$ cat src/rtl/pierogi_pkg.sv
// Shared definitions for the instruction controller: ALU and instruction
// opcodes, controller state encoding and datapath select encodings.
package pierogi_pkg;

  // ALU operation codes understood by the datapath ALU
  localparam logic [3:0] ALU_AND = 4'h0;
  localparam logic [3:0] ALU_OR  = 4'h1;
  localparam logic [3:0] ALU_XOR = 4'h2;
  localparam logic [3:0] ALU_NOT = 4'h3;
  localparam logic [3:0] ALU_ADD = 4'h4;
  localparam logic [3:0] ALU_SUB = 4'h5;
  localparam logic [3:0] ALU_SLT = 4'h6;
  localparam logic [3:0] ALU_SHL = 4'hA;
  localparam logic [3:0] ALU_SHR = 4'hB;
  localparam logic [3:0] ALU_LUI = 4'hD;

  // Instruction opcodes taken from mem_rdata[31:28]
  localparam logic [3:0] OP_AND  = 4'h0;
  localparam logic [3:0] OP_OR   = 4'h1;
  localparam logic [3:0] OP_XOR  = 4'h2;
  localparam logic [3:0] OP_NOT  = 4'h3;
  localparam logic [3:0] OP_ADD  = 4'h4;
  localparam logic [3:0] OP_SUB  = 4'h5;
  localparam logic [3:0] OP_SLT  = 4'h6;
  localparam logic [3:0] OP_ADDI = 4'h7;
  localparam logic [3:0] OP_LW   = 4'h8;
  localparam logic [3:0] OP_SW   = 4'h9;
  localparam logic [3:0] OP_SHLI = 4'hA;
  localparam logic [3:0] OP_SHRI = 4'hB;
  localparam logic [3:0] OP_BEQ  = 4'hC;
  localparam logic [3:0] OP_LUI  = 4'hD;
  localparam logic [3:0] OP_JMP  = 4'hE;
  localparam logic [3:0] OP_HALT = 4'hF;

  // Next-PC source select
  localparam logic [1:0] PC_SRC_SEQ    = 2'd0;
  localparam logic [1:0] PC_SRC_BRANCH = 2'd1;
  localparam logic [1:0] PC_SRC_JUMP   = 2'd2;

  // ALU B-operand select
  localparam logic [1:0] BSEL_RT   = 2'd0;
  localparam logic [1:0] BSEL_SIMM = 2'd1;
  localparam logic [1:0] BSEL_ZIMM = 2'd2;

  // Controller states
  typedef enum logic [2:0] {
    ST_IDLE,
    ST_FETCH,
    ST_DECODE,
    ST_EXEC,
    ST_MEM,
    ST_WB,
    ST_HALT
  } state_t;

endpackage

$ cat src/rtl/alu_op_decode.sv
// Combinational instruction decoder: maps a 4-bit instruction opcode to the
// ALU operation, B-operand select and the instruction class flags that steer
// the controller's sequencing.
module alu_op_decode
  import pierogi_pkg::*;
(
  input  logic [3:0] opcode,
  output logic [3:0] alu_op,
  output logic [1:0] alu_b_sel,
  output logic       is_mem,
  output logic       is_store,
  output logic       is_branch,
  output logic       is_jump,
  output logic       is_halt,
  output logic       writes_reg
);

  // Opcode map; every opcode is legal so each one has an explicit entry
  always_comb begin
    alu_op     = ALU_AND;
    alu_b_sel  = BSEL_RT;
    is_mem     = 1'b0;
    is_store   = 1'b0;
    is_branch  = 1'b0;
    is_jump    = 1'b0;
    is_halt    = 1'b0;
    writes_reg = 1'b0;
    case (opcode)
      OP_AND: begin
        alu_op     = ALU_AND;
        writes_reg = 1'b1;
      end
      OP_OR: begin
        alu_op     = ALU_OR;
        writes_reg = 1'b1;
      end
      OP_XOR: begin
        alu_op     = ALU_XOR;
        writes_reg = 1'b1;
      end
      OP_NOT: begin
        alu_op     = ALU_NOT;
        writes_reg = 1'b1;
      end
      OP_ADD: begin
        alu_op     = ALU_ADD;
        writes_reg = 1'b1;
      end
      OP_SUB: begin
        alu_op     = ALU_SUB;
        writes_reg = 1'b1;
      end
      OP_SLT: begin
        alu_op     = ALU_SLT;
        writes_reg = 1'b1;
      end
      OP_ADDI: begin
        alu_op     = ALU_ADD;
        alu_b_sel  = BSEL_SIMM;
        writes_reg = 1'b1;
      end
      OP_LW: begin
        alu_op     = ALU_ADD;
        alu_b_sel  = BSEL_SIMM;
        is_mem     = 1'b1;
        writes_reg = 1'b1;
      end
      OP_SW: begin
        alu_op    = ALU_ADD;
        alu_b_sel = BSEL_SIMM;
        is_mem    = 1'b1;
        is_store  = 1'b1;
      end
      OP_SHLI: begin
        alu_op     = ALU_SHL;
        alu_b_sel  = BSEL_ZIMM;
        writes_reg = 1'b1;
      end
      OP_SHRI: begin
        alu_op     = ALU_SHR;
        alu_b_sel  = BSEL_ZIMM;
        writes_reg = 1'b1;
      end
      OP_BEQ: begin
        alu_op    = ALU_SUB;
        alu_b_sel = BSEL_RT;
        is_branch = 1'b1;
      end
      OP_LUI: begin
        alu_op     = ALU_LUI;
        alu_b_sel  = BSEL_ZIMM;
        writes_reg = 1'b1;
      end
      OP_JMP: begin
        alu_op  = ALU_AND;
        is_jump = 1'b1;
      end
      OP_HALT: begin
        alu_op  = ALU_AND;
        is_halt = 1'b1;
      end
      default: begin
        alu_op = ALU_AND;
      end
    endcase
  end

endmodule

$ cat src/rtl/alu_ctrl_fsm.sv
// Multi-cycle instruction controller around the 32-bit ALU datapath.
// Sequences fetch, decode, execute, memory access and write-back. Most outputs
// are registered Moore outputs computed for the state being entered; ir_load
// and pc_write are Mealy so they can react to mem_ready / alu_zero in-cycle.
module alu_ctrl_fsm
  import pierogi_pkg::*;
(
  input  logic       clk,
  input  logic       rst_n,
  input  logic       mem_ready,
  input  logic [3:0] fetch_op,
  input  logic       alu_zero,
  output logic       mem_req,
  output logic       mem_we,
  output logic       addr_sel,
  output logic       ir_load,
  output logic       pc_write,
  output logic [1:0] pc_src,
  output logic [3:0] alu_op,
  output logic [1:0] alu_b_sel,
  output logic       reg_write,
  output logic       wb_sel,
  output logic       halted
);

  state_t     state;
  logic [3:0] op_reg;

  logic [3:0] dec_alu_op;
  logic [1:0] dec_b_sel;
  logic       dec_is_mem;
  logic       dec_is_store;
  logic       dec_is_branch;
  logic       dec_is_jump;
  logic       dec_is_halt;
  logic       dec_writes_reg;

  // The decoder always looks at the latched opcode, which is stable from
  // DECODE until the next fetch completes.
  alu_op_decode u_decode (
    .opcode     (op_reg),
    .alu_op     (dec_alu_op),
    .alu_b_sel  (dec_b_sel),
    .is_mem     (dec_is_mem),
    .is_store   (dec_is_store),
    .is_branch  (dec_is_branch),
    .is_jump    (dec_is_jump),
    .is_halt    (dec_is_halt),
    .writes_reg (dec_writes_reg)
  );

  // Mealy strobes: IR load and PC update on fetch completion, plus the EXEC PC update for taken BEQ or JMP
  always_comb begin
    ir_load  = (state == ST_FETCH) && mem_ready;
    pc_write = ((state == ST_FETCH) && mem_ready) ||
               ((state == ST_EXEC) && (dec_is_jump || (dec_is_branch && alu_zero)));
  end

  // State register, opcode latch and registered Moore outputs for the state being entered
  always_ff @(posedge clk or negedge rst_n) begin
    if (!rst_n) begin
      state     <= ST_IDLE;
      op_reg    <= OP_AND;
      mem_req   <= 1'b0;
      mem_we    <= 1'b0;
      addr_sel  <= 1'b0;
      pc_src    <= PC_SRC_SEQ;
      alu_op    <= ALU_AND;
      alu_b_sel <= BSEL_RT;
      reg_write <= 1'b0;
      wb_sel    <= 1'b0;
      halted    <= 1'b0;
    end else begin
      mem_req   <= 1'b0;
      mem_we    <= 1'b0;
      addr_sel  <= 1'b0;
      pc_src    <= PC_SRC_SEQ;
      alu_op    <= ALU_AND;
      alu_b_sel <= BSEL_RT;
      reg_write <= 1'b0;
      wb_sel    <= 1'b0;
      halted    <= 1'b0;
      case (state)
        ST_IDLE: begin
          state   <= ST_FETCH;
          mem_req <= 1'b1;
        end
        ST_FETCH: begin
          if (mem_ready) begin
            op_reg <= fetch_op;
            state  <= ST_DECODE;
          end else begin
            state   <= ST_FETCH;
            mem_req <= 1'b1;
          end
        end
        ST_DECODE: begin
          state     <= ST_EXEC;
          alu_op    <= dec_alu_op;
          alu_b_sel <= dec_b_sel;
          if (dec_is_branch) begin
            pc_src <= PC_SRC_BRANCH;
          end else if (dec_is_jump) begin
            pc_src <= PC_SRC_JUMP;
          end else begin
            pc_src <= PC_SRC_SEQ;
          end
        end
        ST_EXEC: begin
          if (dec_is_halt) begin
            state  <= ST_HALT;
            halted <= 1'b1;
          end else if (dec_is_mem) begin
            state    <= ST_MEM;
            mem_req  <= 1'b1;
            addr_sel <= 1'b1;
            mem_we   <= dec_is_store;
            alu_op   <= ALU_ADD;
          end else if (dec_is_branch || dec_is_jump) begin
            state   <= ST_FETCH;
            mem_req <= 1'b1;
          end else if (dec_writes_reg) begin
            state     <= ST_WB;
            reg_write <= 1'b1;
            wb_sel    <= 1'b0;
          end else begin
            state   <= ST_FETCH;
            mem_req <= 1'b1;
          end
        end
        ST_MEM: begin
          if (mem_ready) begin
            if (dec_is_store) begin
              state   <= ST_FETCH;
              mem_req <= 1'b1;
            end else begin
              state     <= ST_WB;
              reg_write <= 1'b1;
              wb_sel    <= 1'b1;
            end
          end else begin
            state    <= ST_MEM;
            mem_req  <= 1'b1;
            addr_sel <= 1'b1;
            mem_we   <= dec_is_store;
            alu_op   <= ALU_ADD;
          end
        end
        ST_WB: begin
          state   <= ST_FETCH;
          mem_req <= 1'b1;
        end
        ST_HALT: begin
          state  <= ST_HALT;
          halted <= 1'b1;
        end
        default: begin
          state <= ST_IDLE;
        end
      endcase
    end
  end

endmodule

$ cat config.mk
export PLATFORM = asap7
export DESIGN_NAME = alu_ctrl_fsm
export DESIGN_NICKNAME = d
export VERILOG_FILES = /design/src/rtl/pierogi_pkg.sv /design/src/rtl/alu_op_decode.sv /design/src/rtl/alu_ctrl_fsm.sv
export SDC_FILE = /design/constraint.sdc
export NUM_CORES = 1
export LEC_CHECK = 0
export BUFFER_PORTS_ARGS = -buffer_cell BUFx2_ASAP7_75t_R
export CAP_MARGIN = 20
export CORE_MARGIN = 1.2
export CORE_UTILIZATION = 55
export CORNER = TC
export DETAILED_ROUTE_END_ITERATION = 8
export PLACE_DENSITY = 0.81
export SYNTH_ARGS = -nofsm -noshare
export SYNTH_HDL_FRONTEND = slang
export SYNTH_SLANG_ARGS = --single-unit
$ cat constraint.sdc
# times in ps, capacitances in fF
create_clock -name clk -period 460 [get_ports clk]
set_clock_uncertainty 10 [all_clocks]
set_input_delay 92 -clock clk [delete_from_list [all_inputs] [get_ports clk]]
set_output_delay 92 -clock clk [all_outputs]
set_load 10 [all_outputs]
==> metrics.yaml, run 1 <==
synth_top_cell_by_area: "DFFASRHQNx1"
drive_above_1_share_pct: 32.89
cts.htree.levels: 1
p_sw_w: 0.0001156
rows: 19
drcViolationCount: 0
dr_wl_m4_um: 29
ioPinCount: 24
finalSetupViolCount: 0
r2r-start: "op_reg[2]"
gp_congestion: 0.4850
crit_slowest_cell: "DFFASRHQNx1"
finalMaxSlewViolations: 0
post-place-ws_ps: 112.3
routed_wl_um: 230
layout_setup_ws_ps: 52.26
p_clk_share_pct: 10.1
area_delta_synth_final_pct: 19.47
status: "complete, no violations"
comb_power_share_pct: 52.8
largest_reg_flops: 4
grt_use_total_pct: 5.036
die_y_um: 7.695
worstMarginPinSlew_ps: 94.33
grt_max_degree: 21
power.density_cell_area_nw_per_um2: 12700
post_cts_resized: 0
rrSetupSlack_ps: 202
hold_viol_final: 0
wl_m2_um: 77
cts_buffer_depth: 2
ant_nets: 0
critPathMaxFanout: 7
grt_pass1_wl_um: 392
hp-class: "in -> async"
syn_inst: 111
grt_pass1_vias: 940
seq_power_share_pct: 37.1
cts_tree: "done"
clock-sinks: 20
rsz0062_at_grt: "no"
synth.distinct_cells: 28
cp-end-kind: "output pin"
via_per_inst: 5.658
antennaDiodeCount: 0
post-cts-setup-buffers: 0
cpPeakStageDelay_ps: 91
start_util_pct: 57.41
worstPathRequired_ps: 358
period_share_pct: 88.64
die_x_um: 7.695
swShare_pct: 49.40
ys_ff_latch: 20
numCtsBuffers: 3
drt_iter0_drc: 16
leakagePower_nw: 11.95
postCtsHoldBufs: 0
start_kind: "flop"
nets: 158
cp.arrival_ps: 306
finalSetupTns_ps: 0
avgSynthCellArea_um2: 0.1390
clk_latency_ps: 47
min_period_ps: 407.7
dp_hpwl_um: 181.1
firstDrtPassIters: 2
core_um2: 26.87
yosysSeqAreaShare_pct: 49.15
topRoutingLayerUsed: "M5"
wl_per_cell_um: 1.230
dr_total_vias: 1058
crit_chain: "INVx1 -> AND3x1 -> OA21x2 -> AO21x1 -> BUFx2"
clk_pin_slew_ps: 36
wl_m3_um: 112
synth_top_area_share_pct: 49.15
overflow: 0
p_int_w: 0.0001184
reg2reg_depth: 4
numPortBuffers: 23
critPathKind: "reg -> out"
maxCapViolCount: 0
clock.fmax_mhz: 2453
cts_root_buffer: "BUFx2"
reg2reg_to: "halted"
die_area_um2: 59.21
synth_area_leaders: "DFFASRHQNx1 49%, INVx1 6.0%, AND3x1 5.1%"
synthesis.area_um2: 15.43
slew_headroom_pct: 70.52
synth_warnings: 1
ir_worst_vdd_v: 0.005213
[Yosys cell counts]
cell and number:
INVx1 21, DFFASRHQNx1 20, AND3x1 9, AO21x1 8, NOR2x1 6, OA21x2 6
BUFx6f 4, OR3x1 4, AO21x2 3, NAND2x1 3, OR4x1 3, AND2x2 2
AND4x1 2, AO32x1 2, BUFx2 2, BUFx3 2, OA211x2 2, OR4x2 2
AND4x2 1, AO221x1 1, INVx3 1, INVx4 1, INVx5 1, NOR2x2 1
OA22x2 1, OAI22x1 1, OR2x2 1, TIEHIx1 1
[per-stage QoR]
| step | cell area (um2) | util (%) | total power [W] | hold WS (ps) | cells |
|---|---|---|---|---|---|
| after floorplan | 16.26 | - | 0.0002083 | 60.84 | 130 |
| after global placement | 18.14 | 67.50 | 0.0002103 | 67.76 | 183 |
| after detailed placement | 18.14 | 67.50 | 0.0002114 | 70.90 | 183 |
| after CTS | 18.43 | 68.58 | 0.0002343 | 38.36 | 187 |
| after global routing | 18.43 | 68.58 | 0.0002424 | 37.18 | 187 |
| final | 18.43 | 68.58 | 0.0002340 | 37.09 | 187 |
[critical path: cells and delay by family, from the launching register on]
kind            cells  cell delay (ps)
compound gates      2               45
flops               1               91
simple gates        1               46
buf+inv             2               74
[cell families after synthesis]
| group | after synthesis | share of synthesized area (%) |
|---|---|---|
| and+or+nand+nor | 34 | 20.70 |
| buffers and inverters | 32 | 13.52 |
| AOI/OAI and AO/OA | 24 | 16.35 |
| DFF | 20 | 49.15 |
| other | 1 | 0.2836 |
[power groups by stage]
stage	clock network (W)	registers (W)	logic, W
5_1_grt	0.0000252	0.0000882	0.000129
2_1_floorplan	0	0.0000692	0.000139
6_report	0.0000237	0.0000867	0.000124
3_3_place_gp	0	0.0000876	0.000123
3_5_place_dp	0	0.0000880	0.000123
4_1_cts	0.0000240	0.0000865	0.000124
[cells in the final DEF (no fill, tap or decap), types with 3 or more instances in the layout]
cell	count
NOR2x1	6
OR3x1	4
OA21x2	6
BUFx2	26
NAND2x1	3
TIEHIx1	20
AO21x2	3
DFFASRHQNx1	20
OR4x1	3
INVx1	21
AND3x1	9
AO21x1	8
[routing by layer]
layer  GRT usage [%]  vias to the layer above
M7                 0                        -
M6                 0                        0
M5             2.174                        0
M4             1.836                       12
M3             10.15                       60
M2             10.42                      568
M1                 -                      418
[area by class of cell]
cell class,instances,area [um2]
multi-input combinational,58,5.715
tap,38,1.108
clock buffer,3,0.2187
sequential,20,7.582
inverter,24,1.181
tie,20,0.8748
clock inverter,1,0.07290
timing repair buffer,23,1.677
fill,151,8.442
[how the worst max path moves through the flow]
stage / start / endpoint / slack [ps] / cells after the start
finish: state[1] / pc_write / 52 / 5
floorplan: state[1] / pc_write / 126 / 4
global route: state[0] / pc_write / 42 / 4
CTS: state[0] / pc_write / 53 / 4
detailed placement: state[0] / pc_write / 112 / 4
global placement: mem_ready / pc_write / 115 / 4
No activity file was read; power rests on OpenSTA's default activity.
==> inputs of run 2 (changes only) <==
CELL_PAD_IN_SITES_DETAIL_PLACEMENT = 1   (was not set)
CELL_PAD_IN_SITES_GLOBAL_PLACEMENT = 2   (was not set)
CORE_UTILIZATION = 38   (was 55)
PLACE_DENSITY = not set   (was 0.81)
PLACE_DENSITY_LB_ADDON = 0.1   (was not set)
==> run 2 against run 1 <==
Clock-buffer cell count stayed put; register-to-register slack better by 3 ps; flip-flop and latch count unchanged; maximum frequency rose by 0.17%.
==> metrics.yaml, run 2 (synthesis gave the netlist of run 1 again) <==
status: "complete, no violations"  # unchanged
core_um2: 39.23  # was 26.87 um2
finalMaxSlewViolations: 0  # unchanged
die_area_um2: 76.93  # was 59.21 um2
ioPinCount: 24  # unchanged
rows: 23  # was 19
die_y_um: 8.771  # was 7.695 um
gp_congestion: 0.4755  # was 0.4850
wl_per_cell_um: 1.376  # was 1.230 um
seq_power_share_pct: 37.5  # was 37.1%
postCtsHoldBufs: 0  # unchanged
cts_root_buffer: "BUFx2"  # unchanged
antennaDiodeCount: 0  # unchanged
dp_hpwl_um: 209  # was 181.1 um
critPathKind: "reg -> out"  # unchanged
critPathMaxFanout: 11  # was 7
clock-sinks: 20  # unchanged
drt_iter0_drc: 24  # was 16
grt_use_total_pct: 4.558  # was 5.036%
comb_power_share_pct: 53.3  # was 52.8%
die_x_um: 8.771  # was 7.695 um
final_common_cell: "BUFx2"  # unchanged
cts.htree.levels: 1  # unchanged
finalSetupViolCount: 0  # unchanged
clock.fmax_mhz: 2457  # was 2453 MHz
utilization_pct: 47.38  # was 68.58%
overflow: 0  # unchanged
ir_worst_vdd_v: 0.002633  # was 0.005213 V
nets: 158  # unchanged
regArea_um2: 7.582  # unchanged
largest_reg_flops: 4  # unchanged
routed_wl_um: 267  # was 230 um
slew_headroom_pct: 70.35  # was 70.52%
period_share_pct: 88.49  # was 88.64%
power.density_cell_area_nw_per_um2: 12530  # was 12700 nW/um2
swShare_pct: 49.49  # was 49.40%
hp-class: "in -> async"  # unchanged
drive_above_1_share_pct: 32.43  # was 32.89%
multi_input_area_um2: 5.715  # unchanged
fillers: 279  # was 151
start_util_pct: 39.32  # was 57.41%
start_kind: "flop"  # unchanged
clk_pin_slew_ps: 33  # was 36 ps
p_clk_share_pct: 9.2  # was 10.1%
cts_buffer_depth: 2  # unchanged
firstDrtPassIters: 2  # unchanged
worstMarginPinSlew_ps: 94.89  # was 94.33 ps
post_cts_resized: 0  # unchanged
ant_nets: 0  # unchanged
dr_total_vias: 1076  # was 1058
rsz0062_at_grt: "no"  # unchanged
grt_pass1_vias: 1029  # was 940
cp-end-kind: "output pin"  # unchanged
worstPathRequired_ps: 358  # about the same
maxCapViolCount: 0  # unchanged
hold_viol_final: 0  # unchanged
via_per_inst: 5.546  # was 5.658
numCtsBuffers: 3  # unchanged
cp.arrival_ps: 305  # was 306 ps
leakagePower_nw: 11.88  # was 11.95 nW
min_period_ps: 407.1  # was 407.7 ps
p_sw_w: 0.0001153  # was 0.0001156 W
grt_max_degree: 21  # unchanged
finalSetupTns_ps: 0  # unchanged
grt_pass1_wl_um: 456  # was 392 um
area_delta_synth_final_pct: 20.51  # was 19.47%
final_cell_mix: "26 x BUFx2, 21 x INVx1, 20 x DFFASRHQNx1, 20 x TIEHIx1, 9 x AND3x1"  # unchanged
post-cts-setup-buffers: 0  # unchanged
numPortBuffers: 23  # unchanged
p_int_w: 0.0001176  # was 0.0001184 W
drcViolationCount: 0  # unchanged
cts_tree: "done"  # unchanged
clk_latency_ps: 45  # was 47 ps
==> run 2: cell types whose count changed in the layout (fill, tap and decap cells not counted) <==
cell   delta
INVx3     -1
==> run 2: worst max-delay path: stages (launching register included) <==
cell and delay [ps]:
DFFASRHQNx1 97, INVx4 22, AND4x1 69, AO21x1 30
BUFx2 37
==> run 2: routing by layer <==
layer / global-route usage (%) / wire [um]
M2: 10.32 / 114
M4: 1.706 / 19
M5: 1.501 / 8
M6: 0 / 0
M3: 8.760 / 125
M7: 0 / 0
==> run 2: final cells by class <==
cell class / count / area share (%)
sequential: 20 / 40.78
multi-input combinational: 58 / 30.75
timing repair buffer: 23 / 9.020
tap: 46 / 7.216
inverter: 24 / 6.353
tie: 20 / 4.706
clock buffer: 3 / 1.176
==> run 2: final timing paths <==
kind / startpoint / slack (ps) / to / cells after the start
max in group asynchronous: rst_n / 374 / state[2] / 1
max reg2reg: op_reg[2] / 204 / halted / 4
max: state[0] / 53 / pc_write / 4
min in group clk: fetch_op[0] / 51 / op_reg[0] / 2
min: rst_n / 41 / pc_src[1] / 1
min reg2reg: state[1] / 69 / halted / 1
==> run 2: power groups by stage <==
stage | clock [W] | combinational (W) | sequential (W)
after floorplan | 0 | 0.000139 | 0.0000692
after global placement | 0 | 0.000124 | 0.0000884
after detailed placement | 0 | 0.000125 | 0.0000889
after CTS | 0.0000221 | 0.000125 | 0.0000875
after global routing | 0.0000233 | 0.000131 | 0.0000896
final | 0.0000215 | 0.000124 | 0.0000873
==> run 2: through the flow <==
stage / std cells / worst slack (ps) / cell area, um2 / hold WS [ps] / power (W)
2_1_floorplan: 130 / 125.6 / 16.26 / 60.84 / 0.0002083
3_5_place_dp: 191 / 110.6 / 18.37 / 70.16 / 0.0002135
6_report: 194 / 52.94 / 18.59 / 40.94 / 0.0002329
5_1_grt: 194 / 39.27 / 18.59 / 41.12 / 0.0002439
3_3_place_gp: 191 / 112.0 / 18.37 / 68.37 / 0.0002126
4_1_cts: 194 / 52.53 / 18.59 / 41.74 / 0.0002347
==> inputs of run 3 (changes only) <==
BUFFER_PORTS_ARGS = -buffer_cell BUFx3_ASAP7_75t_R   (was -buffer_cell BUFx2_ASAP7_75t_R)
SYNTH_HIERARCHICAL = 1   (was not set)
SYNTH_MINIMUM_KEEP_SIZE = 0   (was not set)
==> run 3 against run 2 <==
Global-route usage increased by 0.14 points; flip-flop and latch count increased by 1; worst hold slack got worse by 9.6 ps; setup slack improved by 9.3 ps; die area increased by 5.5%; sequential power decreased by 14%; non-clock buffer count unchanged; clock power increased by 14%; area after synthesis increased by 7.7%; power increased by 15%; core utilization increased by 2.9 points; first-iteration DRC count increased by 4.2%; critical endpoint unchanged.
==> metrics.yaml, run 3 <==
status: "complete, no violations"  # unchanged
synthArstFlopShare_pct: 100.0  # unchanged
critPathKind: "reg -> out"  # unchanged
cp.buffers_inverters: 3  # was 2
critPathMostFrequentCell: "AO21x1"
ys_ff_latch: 21  # was 20
crit_family: "buffers and inverters"  # was flip-flops
ioPinCount: 24  # unchanged
start_util_pct: 40.93  # was 39.32%
startpoint: "op_reg[1]"  # was state[0]
crit_cells: 7  # was 4
dr_total_vias: 1087  # was 1076
cts_buffer_depth: 2  # unchanged
layout_setup_ws_ps: 62.26  # was 52.94 ps
fin_cells: 211  # was 194
synth.distinct_cells: 27  # was 28
placed_cell_area_um2: 20.09  # was 18.37 um2
syn_inst: 124  # was 111
dp.cells: 207  # was 191
via_per_inst: 5.152  # was 5.546
synth_top_cell_by_area: "DFFASRHQNx1"  # unchanged
firstDrtPassIters: 2  # unchanged
worstMarginPinSlew_ps: 81.82  # was 94.89 ps
hold_viol_final: 0  # unchanged
ant_nets: 0  # unchanged
period_share_pct: 86.47  # was 88.49%
grt_use_total_pct: 4.699  # was 4.558%
finalSetupViolCount: 0  # unchanged
numCtsBuffers: 3  # unchanged
cts_tree: "done"  # unchanged
r2r-start: "op_reg[2]"  # unchanged
ir_worst_vdd_v: 0.002797  # was 0.002633 V
reg2reg_to: "reg_write"  # was halted
hp-class: "in -> async"  # unchanged
utilization_pct: 50.23  # was 47.38%
die_x_um: 9.010  # was 8.771 um
drive_above_1_share_pct: 36.36  # was 32.43%
grt_pass1_vias: 1089  # was 1029
yosysMostFrequentCell: "INVx1"  # unchanged
fillers: 310  # was 279
nets: 174  # was 158
fin_area_um2: 20.38  # was 18.59 um2
cts_root_buffer: "BUFx2"  # unchanged
rows: 23  # unchanged
final_common_cell: "INVx1"  # was BUFx2
cp.arrival_ps: 296  # was 305 ps
gp_congestion: 0.4782  # was 0.4755
reg2reg_depth: 7  # was 4
cpPeakStageDelay_ps: 69  # was 97 ps
start_kind: "flop"  # unchanged
numPortBuffers: 23  # unchanged
drt_iter0_drc: 25  # was 24
area_delta_synth_final_pct: 22.74  # was 20.51%
synth_area_leaders: "DFFASRHQNx1 48%, AND2x2 6.8%, INVx1 6.6%"  # was DFFASRHQNx1 49%, INVx1 6.0%, AND3x1 5.1%
synth_warnings: 33  # was 1
leakagePower_nw: 14.74  # was 11.88 nW
synthTopCellsByCount: "25 x INVx1, 21 x DFFASRHQNx1, 13 x AND2x2, 11 x AO21x1, 9 x AND3x1"  # was 21 x INVx1, 20 x DFFASRHQNx1, 9 x AND3x1, 8 x AO21x1
slew_headroom_pct: 74.43  # was 70.35%
endpoint: "pc_write"  # unchanged
wl_m3_um: 144  # was 125 um
wl_per_cell_um: 1.389  # was 1.376 um
post-cts-setup-buffers: 0  # unchanged
core_um2: 40.58  # was 39.23 um2
grt_max_degree: 22  # was 21
dr_wl_m4_um: 33  # was 19 um
avgSynthCellArea_um2: 0.1339  # was 0.1390 um2
crit_slowest_cell: "DFFASRHQNx1"  # unchanged
clk_latency_ps: 46  # was 45 ps
maxCapViolCount: 0  # unchanged
min_period_ps: 397.7  # was 407.1 ps
dp_hpwl_um: 237.7  # was 209 um
cp-end-kind: "output pin"  # unchanged
postCtsHoldBufs: 0  # unchanged
cts.htree.levels: 1  # unchanged
finalSetupTns_ps: 0  # unchanged
wl_m2_um: 110  # was 114 um
clock-sinks: 21  # was 20
yosys_most_used_dff: "DFFASRHQNx1"  # unchanged
yosysSeqAreaShare_pct: 47.94  # was 49.15%
routed_wl_um: 293  # was 267 um
finalMaxSlewViolations: 0  # unchanged
synthesis.area_um2: 16.61  # was 15.43 um2
synth_top_area_share_pct: 47.94  # was 49.15%
post_cts_resized: 0  # unchanged
rrSetupSlack_ps: 169  # was 204 ps
clk_pin_slew_ps: 36  # was 33 ps
rsz0062_at_grt: "no"  # unchanged
worstPathRequired_ps: 358  # about the same
overflow: 0  # unchanged
clock.fmax_mhz: 2514  # was 2457 MHz
antennaDiodeCount: 0  # unchanged
drcViolationCount: 0  # unchanged
crit_chain: "INVx1 -> INVx2 -> AND2x2 -> AND3x1 -> AO21x1 -> AO21x1 -> BUFx3"  # was INVx4 -> AND4x1 -> AO21x1 -> BUFx2
die_area_um2: 81.18  # was 76.93 um2
critPathMaxFanout: 6  # was 11
post-place-ws_ps: 109.9  # was 110.6 ps
final_cell_mix: "25 x INVx1, 23 x BUFx3, 21 x DFFASRHQNx1, 21 x TIEHIx1, 13 x AND2x2"  # was 26 x BUFx2, 21 x INVx1, 20 x DFFASRHQNx1, 20 x TIEHIx1, 9 x AND3x1
power.density_cell_area_nw_per_um2: 13130  # was 12530 nW/um2
die_y_um: 9.010  # was 8.771 um
grt_pass1_wl_um: 487  # was 456 um
## run 3: how the worst min path moves through the flow
stage	cells past startpoint	slack, ps	endpoint	from
2_1_floorplan	0	61	addr_sel	rst_n
3_3_place_gp	2	67	op_reg[1]	op_reg[1]
3_5_place_dp	2	67	op_reg[1]	op_reg[1]
4_1_cts	1	32	op_reg[0]	rst_n
5_1_grt	1	30	op_reg[0]	rst_n
6_report	1	31	state[0]	rst_n
## run 3: layout make-up
| type | instances | area (um2) | share of cell area, % |
|---|---|---|---|
| repair buffers | 23 | 2.012 | 9.871 |
| clock buffers | 4 | 0.2916 | 1.431 |
| well taps | 46 | 1.341 | 6.581 |
| tie cells | 21 | 0.9185 | 4.506 |
| flip-flops and latches | 21 | 7.961 | 39.06 |
| multi-input cells | 65 | 6.371 | 31.26 |
| inverters | 31 | 1.487 | 7.296 |
## run 3: layer usage
layer	share of wire, %	GRT usage [%]	up-vias
M1	-	-	453
M2	38	9.555	591
M3	49	10.11	37
M4	11	1.967	6
M5	1.7	1.186	0
M6	0	0	0
M7	0	0	-
## run 3: where the power goes
| group | total (W) | switching (W) | internal (W) |
|---|---|---|---|
| Combinational | 0.000168 | 0.0000999 | 0.0000680 |
| Clock | 0.0000246 | 0.0000157 | 0.00000890 |
| Sequential | 0.0000751 | 0.0000116 | 0.0000634 |
## run 3: cells by family (layout without fill, tap and decap cells)
| kind of cell | Yosys count | after routing | synth area share, % |
|---|---|---|---|
| simple gates | 41 | 41 | 23.62 |
| buf+inv | 37 | 58 | 13.43 |
| compound gates | 24 | 24 | 14.75 |
| flops | 21 | 21 | 47.94 |
| other cells | 1 | 21 | 0.2634 |
## run 3: metrics by stage
stage                power, W  hold WS [ps]
finish              0.0002675         31.35
global route        0.0002789         29.87
CTS                 0.0002691         31.53
detailed placement  0.0002454         67.26
global placement    0.0002425         67.11
floorplan           0.0002290         60.84
